### src/rtl/cnt_updown_mod.sv
// cnt_updown_mod: parameterised up/down/bounce counter with parallel load.
//
// The counter runs over 0 .. MAX_VAL. Up and down modes either wrap at
// the bounds or stick there (SATURATE). Bounce mode ping-pongs between
// the bounds and ignores SATURATE. The current direction is kept in the
// 'dir' register, which is also the only piece of control state the block
// has, so it is exposed directly as an output.
//
// Priority on every rising clock edge: reset (asynchronous, active low),
// then load, then en. In modes 00 and 01 'dir' follows the mode on every
// clock edge, whatever en and load are doing. In mode 10 it flips only
// when a bound is hit. In mode 11 it holds.
//
// tc is registered. It pulses for one cycle each time a bound event is
// taken. It stays high while the counter sits saturated with en=1.

module cnt_updown_mod #(
    parameter int WIDTH    = 4,
    parameter int MAX_VAL  = 15,
    parameter bit SATURATE = 1'b0
) (
    input  logic             clk,
    input  logic             reset,
    input  logic             en,
    input  logic [1:0]       mode,
    input  logic             load,
    input  logic [WIDTH-1:0] din,
    output logic [WIDTH-1:0] count,
    output logic             dir,
    output logic             tc
);

    // Counting modes as presented on the 'mode' input.
    localparam logic [1:0] MODE_DOWN   = 2'b00;
    localparam logic [1:0] MODE_UP     = 2'b01;
    localparam logic [1:0] MODE_BOUNCE = 2'b10;
    localparam logic [1:0] MODE_HOLD   = 2'b11;

    // Bound constants sized to the counter.
    localparam logic [WIDTH-1:0] MAX_C  = WIDTH'(MAX_VAL);
    localparam logic [WIDTH-1:0] ZERO_C = '0;
    localparam logic [WIDTH-1:0] ONE_C  = WIDTH'(1);

    logic [WIDTH-1:0] load_val;
    logic [WIDTH-1:0] count_inc;
    logic [WIDTH-1:0] count_dec;
    logic [WIDTH-1:0] count_nxt;
    logic             at_max;
    logic             at_min;
    logic             bounce_turn;
    logic             dir_nxt;
    logic             tc_nxt;

    // Clamp the load value so the count can never exceed MAX_VAL.
    always_comb begin
        load_val = (din > MAX_C) ? MAX_C : din;
    end

    // Bound detection and the plain +1 / -1 neighbours of the count.
    // The neighbours are only selected away from the bounds, so they
    // never need to wrap on their own.
    always_comb begin
        at_max    = (count == MAX_C);
        at_min    = (count == ZERO_C);
        count_inc = count + ONE_C;
        count_dec = count - ONE_C;
    end

    // Bounce turns around when it reaches the bound it is heading for.
    always_comb begin
        bounce_turn = dir ? at_max : at_min;
    end

    // Next count and terminal-count flag. Load wins over en; with neither
    // asserted the count holds and tc drops.
    always_comb begin
        count_nxt = count;
        tc_nxt    = 1'b0;
        if (load) begin
            count_nxt = load_val;
        end else if (en) begin
            case (mode)
                MODE_UP: begin
                    if (at_max) begin
                        tc_nxt    = 1'b1;
                        count_nxt = SATURATE ? count : ZERO_C;
                    end else begin
                        count_nxt = count_inc;
                    end
                end
                MODE_DOWN: begin
                    if (at_min) begin
                        tc_nxt    = 1'b1;
                        count_nxt = SATURATE ? count : MAX_C;
                    end else begin
                        count_nxt = count_dec;
                    end
                end
                MODE_BOUNCE: begin
                    if (dir) begin
                        if (at_max) begin
                            tc_nxt    = 1'b1;
                            count_nxt = MAX_C - ONE_C;
                        end else begin
                            count_nxt = count_inc;
                        end
                    end else begin
                        if (at_min) begin
                            tc_nxt    = 1'b1;
                            count_nxt = ONE_C;
                        end else begin
                            count_nxt = count_dec;
                        end
                    end
                end
                MODE_HOLD: begin
                    count_nxt = count;
                end
                default: begin
                    count_nxt = count;
                end
            endcase
        end
    end

    // Next direction. Up and down modes force dir every edge. Bounce flips
    // it only on a counted bound hit. A load in bounce mode leaves it alone.
    always_comb begin
        dir_nxt = dir;
        case (mode)
            MODE_UP:     dir_nxt = 1'b1;
            MODE_DOWN:   dir_nxt = 1'b0;
            MODE_BOUNCE: begin
                if (!load && en && bounce_turn) begin
                    dir_nxt = ~dir;
                end
            end
            default:     dir_nxt = dir;
        endcase
    end

    // State registers; reset forces the idle state immediately.
    always_ff @(posedge clk or negedge reset) begin
        if (!reset) begin
            count <= ZERO_C;
            dir   <= 1'b1;
            tc    <= 1'b0;
        end else begin
            count <= count_nxt;
            dir   <= dir_nxt;
            tc    <= tc_nxt;
        end
    end

endmodule

### config.mk
export PLATFORM = ihp-sg13g2
export DESIGN_NAME = cnt_updown_mod
export DESIGN_NICKNAME = d
export VERILOG_FILES = /design/src/rtl/cnt_updown_mod.sv
export SDC_FILE = /design/constraint.sdc
export NUM_CORES = 1
export LEC_CHECK = 0
export BUFFER_PORTS_ARGS = -buffer_cell sg13g2_buf_2
export CAP_MARGIN = 0
export CORE_AREA = 18 18 81 84
export CTS_CLUSTER_DIAMETER = 150
export DETAILED_ROUTE_END_ITERATION = 6
export DIE_AREA = 0 0 99 102
export GPL_TIMING_DRIVEN = 0
export MAX_ROUTING_LAYER = Metal4
export PLACE_DENSITY = 0.5
export SLEW_MARGIN = 20
export SYNTH_ARGS = -nofsm -noshare
export SYNTH_HDL_FRONTEND = slang
export SYNTH_SLANG_ARGS = --single-unit
export TNS_END_PERCENT = 100
### constraint.sdc
create_clock -name clk -period 1.62 [get_ports clk]
set_input_delay 0.324 -clock clk [delete_from_list [all_inputs] [get_ports clk]]
set_output_delay 0.324 -clock clk [all_outputs]
set_load 0.02 [all_outputs]
* Word-level counts from Yosys, hierarchy flattened *
Index checks and enable logic that the tools add are counted.

storage, ports and cells
  output and inout bits = 6
  register bits = 6
  logic and storage cells = 38
  input bits = 10

operators by class
  equality and inequality tests = 6
  reductions and logical operators = 9
  add/sub/neg operators = 2
  bitwise gates (word level) = 1
  mux-type cells = 17

operator list
  cell                 count
  $mux 4               7
  $pmux 4 s3           1
  $mux 1               7
  $pmux 1 s3           2
  $add 4x1->4 const B  1
  $eq 2x2->1 const B   2
  $eq 4x4->1 const B   1
  $logic_not 4->1      1
  $ne 2x2->1 const B   2
  $reduce_and 2->1     2
  $sub 4x1->4 const B  1
  $reduce_bool 3->1    1
  $eq 2x1->1 const B   1
  $logic_and 1x1->1    2
  $logic_not 2->1      1
  $reduce_bool 2->1    1
  $logic_not 1->1      1
  $not 1->1            1

* Logic depth before layout (Yosys ltp) *
Gate-level depths: netlist of run 1.

  depth in word-level cells = 6
  mapped depth = 6
  gate-level depth less buffers = 5

* Least setup slack after synthesis of run 1 *
Ideal clock, no wire load.

  path type = input port to flip-flop
  start = input mode[0]
  end = register count[2]
  stages on the path = 5
  library setup time = 0.137 ns
  arrival time = 0.857 ns
  path buffers = 0
  data required time = 1.483 ns
  path slack = 0.626 ns
  path through = nor2b_1 > nor2_2 > xnor2_1 > a221oi_1 > a221oi_1

between the ends
  longest elaborated chain between the ends = 4
  elaborated cells between the ends (all ways) = 9
  classes of those cells = eq/ne: 4; mux: 3; reduce/logical: 2

ends and longest elaborated chain
  item                                RTL line  source
  from (decl)                         25        input logic [1:0] mode,
  $eq 2x1->1 (tied with other cells)  82        case (mode)
  $pmux 4 s3                          82
  $mux 4                              81        end else if (en) begin
  $mux 4                              79        if (load) begin
  to (signal assigned)                149       count <= count_nxt;
  to (decl)                           28        output logic [WIDTH-1:0] count,

Several ways; a longest one is shown, not always the timed one. The select of a mux whose other input is x is not followed.
A chain may end at the register's enable or synchronous reset.

* Worst setup path in the final report of run 1 *
  start = input mode[0]
  end = register count[3]

The elaborated chain is that of the path after synthesis.

==> summary.md, run 1 <==
| Metric | Value |
|---|---|
| Final slew viol count | 0 |
| Sequential area share after synthesis | 0.326 |
| Worst Hold Class | input pin to register |
| Share of cells above drive strength 1 | 0.256 |
| Global Route Usage Sum | 0.0416 |
| Vias per Instance | 6.15 |
| Clock root cell | buf_2 |
| Number of diodes | 0 |
| Post-route setup slack | 527 ps |
| Synth Area per Inst | 13.5 µm² |
| Hold endpoint | count[0]$_DFFE_PN0P_ |
| Sinks on the clock net | 6 |
| Full die area | 10100 µm² |
| Crit start category | input pin |
| Final min period | 1090 ps |
| Area share of the largest cell type after synthesis | 0.326 |
| Worst VDD drop | 0.329 mV |
| Area leader, netlist | dfrbpq_1 |
| Final wirelength | 1950 µm |
| Vias | 529 |
| Crit path cell chain | buf_2 > nor2b_1 > nor2_2 > o21ai_1 > o21ai_1 > a221oi_1 |
| PwrDens | 387 nW/µm² |
| I/O Buffers | 14 |
| WHS Path Cells | 2 |
| CTS tree | done |
| Tap cells | 0 |
| I/O Pins | 16 |
| Die Wd | 99 µm |
| Reg2reg setup slack | 540 ps |
| Max-cap violation count | 0 |
| CTS Buf Count | 3 |
| Dominant synthesized flop cell | dfrbpq_1 |
| Leakage | 185 nW |
| Finish-stage setup viols | 0 |
| # DRC | 0 |
| Drt pass-1 iters | 4 |
| Cell mode on critical path | o21ai_1 |
| Initial antenna violation count | 0 |
| Routed Antenna Nets | 0 |
| Hold_sp | load |
| Total gr overflow | 0 |
| Pin count of the biggest net entering global routing | 9 |
| Largest delay contributor family on the critical path | simple AND/OR/NAND/NOR gates |
| Htree depth | 1 |
| Syn_nets | 77 |
| Placed cell areas | 1040 µm² |
| Synthesis-to-layout area growth | 18.7% |
| Final period util | 0.675 |
| Vias in the first global route | 557 |
| Worst slack, placed | 383 ps |
| DR iter-0 viols | 51 |
| Max-slew headroom | 0.901 |
| Skew-Pair Late Insertion Delay | 140 ps |
| CTS Buffer Depth | 2 |
| Slew @ Worst Pin | 247 ps |
| Clock skew | 0.882 ps |
| RSZ-0062 raised after global routing | false |
| Fillers | 294 |
| Yosys reg bits | 6 |
| Setup Buffers After CTS | 0 |
| Depth of the most critical reg-to-reg path | 6 |
| Worst reg2reg startpoint | count[2]$_DFFE_PN0P_ |
| Kind of critical path | input pin to register |
| Final GP Congestion | 0.533 |
| Cell Area, Synth | 902 µm² |
| Die height | 102 µm |
| Yosys warns | 1 |
| Outcome | finished clean |
| Row count | 17 |
| Synth Instances | 67 |
| Nets | 98 |
| Top cells by area, synth | dfrbpq_1, o21ai_1, a221oi_1 |
| Worst Path Required | 1620 ps |
| Synth unique cells | 24 |
| Worst path slowest cell | nor2b_1 |
| Initial Util | 0.225 |
| Kind of end point of the critical path | register |
| Fmax | 0.915 GHz |
| WP data arrival | 1090 ps |
| HPWL after DPL | 1600 µm |
| CTS clk-pin slew, worst paths | 40 ps |
| CTS Hold Bufs | 0 |
| Wire per inst | 22.7 µm |
| Core region area | 4010 µm² |
| RR Endpoint | tc$_DFF_PN0_ |
| Crit path largest cell delay | 230 ps |
| Crit path max fanout | 7 |
| Global-route wire length before repair | 3380 µm |
| Setup TNS | 0 ps |
| Hold Violations, Final | 0 |
| CP bufs+invs | 1 |
| Design Area, Final | 1070 µm² |
| CTS-repair resized insts | 0 |
| Pins over their fanout limit | 0 |
## synth_stat cells (2+ instances only)
cell type,count
nor3_1,4
a22oi_1,2
a221oi_1,4
inv_1,6
a21oi_1,6
o21ai_1,9
nand2_1,5
dfrbpq_1,6
nor2_1,4
nor2b_1,3
and2_1,4
xnor2_1,2
## cell type report
type                            instances  area (µm²)  area share
Inverter                                6        32.7      0.0305
Clock buffer                            3        27.2      0.0254
Multi-Input combinational cell         53         544       0.508
Timing Repair Buffer                   16         142       0.132
Buffer                                  2        30.8      0.0288
Sequential cell                         6         294       0.275
## per-stage QoR
step	std cells	total power [mW]	utilization	hold slack, ps
after floorplan	67	0.307	-	351
after global placement	81	0.345	0.257	411
final	86	0.415	0.267	335
after detailed placement	83	0.349	0.260	425
after CTS	86	0.415	0.267	338
after global routing	86	0.442	0.267	326
## cell usage in the layout (no fill, tap or decap)
cell type | Yosys | final
dfrbpq_1 | 6 | 6
buf_1 | 1 | 3
nor2b_2 | 1 | 1
nand4_1 | 1 | 1
inv_1 | 6 | 6
xnor2_1 | 2 | 2
nor2_2 | 1 | 1
buf_2 | 0 | 17
xor2_1 | 1 | 1
nor4_2 | 1 | 1
a221oi_1 | 4 | 4
and4_2 | 1 | 1
or2_1 | 1 | 1
buf_8 | 1 | 1
a21oi_1 | 6 | 6
a22oi_1 | 2 | 2
and2_1 | 4 | 4
o21ai_1 | 9 | 9
nor3_1 | 4 | 4
nand2_1 | 5 | 5
a21o_1 | 1 | 1
nor2_1 | 4 | 4
nand3b_1 | 1 | 1
nor2b_1 | 3 | 3
and3_1 | 1 | 1
## cell families (layout without fill, tap and decap cells)
logic type / count (synthesis) / count (layout) / synth area share
and+or+nand+nor: 28 / 28 / 0.302
AOI/OAI and AO/OA: 22 / 22 / 0.253
buffers and inverters: 8 / 27 / 0.0704
DFF: 6 / 6 / 0.326
xor gates and xnor gates: 3 / 3 / 0.0483
## sequential cells by signal (all words and copies together), names as in the netlist
name,cells
tc,1
dir,1
count,4
## power by group
group	switching (mW)	total (mW)	internal (mW)
Clock	0.0311	0.0675	0.0363
Combinational	0.0642	0.116	0.0523
Sequential	0.0147	0.231	0.216
Total	0.110	0.415	0.305
## worst register-to-register path: stages (launching register included)
cell and delay, ps:
dfrbpq_1 180, buf_1 140, nor4_2 250, a22oi_1 130, or2_1 120, o21ai_1 40
and2_1 100
## routing by layer
metal / routed length, µm / global-route usage
Metal4: 22 / 0
Metal5: 0 / -
Metal3: 796 / 0.0409
Metal2: 1130 / 0.0842
## how the worst max path moves through the flow
stage	startpoint	end	slack, ps	depth (start not counted)
6_report	mode[0]	count[3]$_DFFE_PN0P_	530	6
3_3_place_gp	mode[0]	count[3]$_DFFE_PN0P_	420	6
3_5_place_dp	mode[0]	count[2]$_DFFE_PN0P_	380	6
2_1_floorplan	mode[0]	count[2]$_DFFE_PN0P_	630	5
4_1_cts	mode[0]	count[2]$_DFFE_PN0P_	530	6
5_1_grt	count[2]$_DFFE_PN0P_	count[1]$_DFFE_PN0P_	430	6
No activity file was read; power rests on OpenSTA's default activity.
==> run 2: changes to the inputs <==
- clock period: 1.62 -> 1.1 ns (I/O delays scaled with it)
==> summary.md, run 2 (synthesis gave the netlist of run 1 again) <==
| Metric | Value |
|---|---|
| Final slew viol count | 0 |
| WP data arrival | 1040 ps |
| PnR Total Power | 614 µW |
| Global-route wire length before repair | 3380 µm |
| # DRC | 0 |
| Sinks on the clock net | 6 |
| DR iter-0 viols | 32 |
| Commonest non-fill, non-tap cell in the layout | buf_2 |
| Wire per inst | 22.5 µm |
| Final GP Congestion | 0.533 |
| Worst path slowest cell | dfrbpq_1 |
| Drt pass-1 iters | 4 |
| Final min period | 1010 ps |
| CTS tree | done |
| CP Launch Point | count[2]$_DFFE_PN0P_ |
| Synthesis-to-layout area growth | 21.1% |
| Sequential power share | 0.553 |
| Crit path largest cell delay | 180 ps |
| I/O Buffers | 14 |
| Kind of critical path | register to register |
| Worst Hold Class | input pin to register |
| Initial Util | 0.225 |
| Leading cell types in the layout, fill and taps excluded | buf_2, o21ai_1, inv_1, a21oi_1, dfrbpq_1 |
| HPWL after DPL | 1600 µm |
| Final period util | 0.920 |
| Total gr overflow | 0 |
| CTS Buf Count | 3 |
| DRT Metal2 WL | 1120 µm |
| CTS Buffer Depth | 2 |
| Largest regs | count (4), dir (1), tc (1) |
| Clock root cell | buf_2 |
| Row count | 17 |
| Tap cells | 0 |
| Pin count of the biggest net entering global routing | 9 |
| I/O Pins | 16 |
| Core region area | 4010 µm² |
| Initial antenna violation count | 0 |
| Htree depth | 1 |
| Die Wd | 99 µm |
| CTS clk-pin slew, worst paths | 40 ps |
| Die height | 102 µm |
| Pins over their fanout limit | 0 |
| Layout Utilization | 0.272 |
| Skew-Pair Late Insertion Delay | 140 ps |
| Design Area, Final | 1090 µm² |
| Placed cell areas | 1040 µm² |
| Slew @ Worst Pin | 204 ps |
| Kind of end point of the critical path | register |
| Finish-stage setup viols | 0 |
| Register with the most flip-flops | count |
| DR WL Metal4 | 52 µm |
| Max reg flops | 4 |
| Max-cap violation count | 0 |
| Sw Share | 0.264 |
| Comb pwr share | 0.286 |
| Worst Path Required | 1130 ps |
| Leakage | 184 nW |
| PwrDens | 562 nW/µm² |
| CTS Hold Bufs | 0 |
| Crit path cell chain | buf_2 > nor4_2 > buf_2 > a22oi_1 > or2_1 > o21ai_1 > and2_1 |
| Fmax | 0.988 GHz |
| Outcome | finished clean |
| Worst VDD drop | 0.482 mV |
| Max-slew headroom | 0.918 |
| RSZ-0062 raised after global routing | false |
| Vias per Instance | 6.14 |
| Full die area | 10100 µm² |
| Nets | 100 |
| Routed Antenna Nets | 0 |
| Vias | 540 |
| Number of diodes | 0 |
| Cell mode on critical path | buf_2 |
| Share of cells above drive strength 1 | 0.284 |
| Crit start category | register |
| Hold_sp | load |
| Crit path max fanout | 8 |
| Vias in the first global route | 557 |
| Clk pwr share | 0.161 |
| Global Route Usage Sum | 0.0416 |
| Final wirelength | 1980 µm |
| Switching power | 162 µW |
| Power Internal | 452 µW |
| Metal3 wire len | 807 µm |
| Worst reg2reg startpoint | count[2]$_DFFE_PN0P_ |
| Hold Violations, Final | 0 |
| Clock skew | 0.719 ps |
-- run 2: worst max-delay path: cells and delay by family (launching register included) --
family                 cells  cell delay [ps]
flip-flops                 1              180
AO/OA/AOI/OAI              2              120
buffers and inverters      2              240
AND/OR/NAND/NOR            3              360
-- run 2: final cells by class --
| cell class | count | area (µm²) |
|---|---|---|
| Sequential cell | 6 | 294 |
| Inverter | 6 | 32.7 |
| Multi-Input combinational cell | 53 | 548 |
| Fill cell | 292 | 2920 |
| Timing Repair Buffer | 18 | 160 |
| Clock buffer | 3 | 27.2 |
| Buffer | 2 | 30.8 |
-- run 2: final timing paths --
check	slack (ps)	depth (start not counted)	end
worst min register to register	460	3	count[1]$_DFFE_PN0P_
worst max register to register	90	7	tc$_DFF_PN0_
max in group asynchronous	780	1	count[2]$_DFFE_PN0P_
worst min-delay path	230	2	count[0]$_DFFE_PN0P_
min in group asynchronous	300	1	dir$_DFFE_PN1P_
worst max-delay path	90	7	tc$_DFF_PN0_
-- run 2: stage by stage --
stage | TNS [ps] | instances | hold slack, ps | setup slack, ps
after floorplan | 0 | 67 | 289 | 125
after detailed placement | -55.0 | 83 | 384 | -33.1
after global placement | -0.889 | 81 | 390 | -0.729
after CTS | 0 | 86 | 234 | 38.7
final | 0 | 88 | 232 | 88.0
after global routing | 0 | 88 | 222 | 2.50
-- run 2: per-layer routing --
metal / up-vias / track usage / part of all wire
Metal3: 17 / 0.0409 / 0.41
Metal5: - / - / 0
Metal4: 0 / 0 / 0.026
Metal1: 288 / - / -
Metal2: 235 / 0.0842 / 0.56
-- run 2: repair_timing --
action,CTS,global route
endpoints found under the setup margin,0,3
gates resized for setup,0,2
setup buffers,0,2
-- run 2: power by group through the flow --
stage	Clock, mW	Combinational [mW]	Sequential [mW]
after global placement	0	0.160	0.348
after CTS	0.0998	0.171	0.340
after detailed placement	0	0.171	0.343
after floorplan	0	0.100	0.352
after global routing	0.116	0.196	0.343
final	0.0989	0.175	0.339
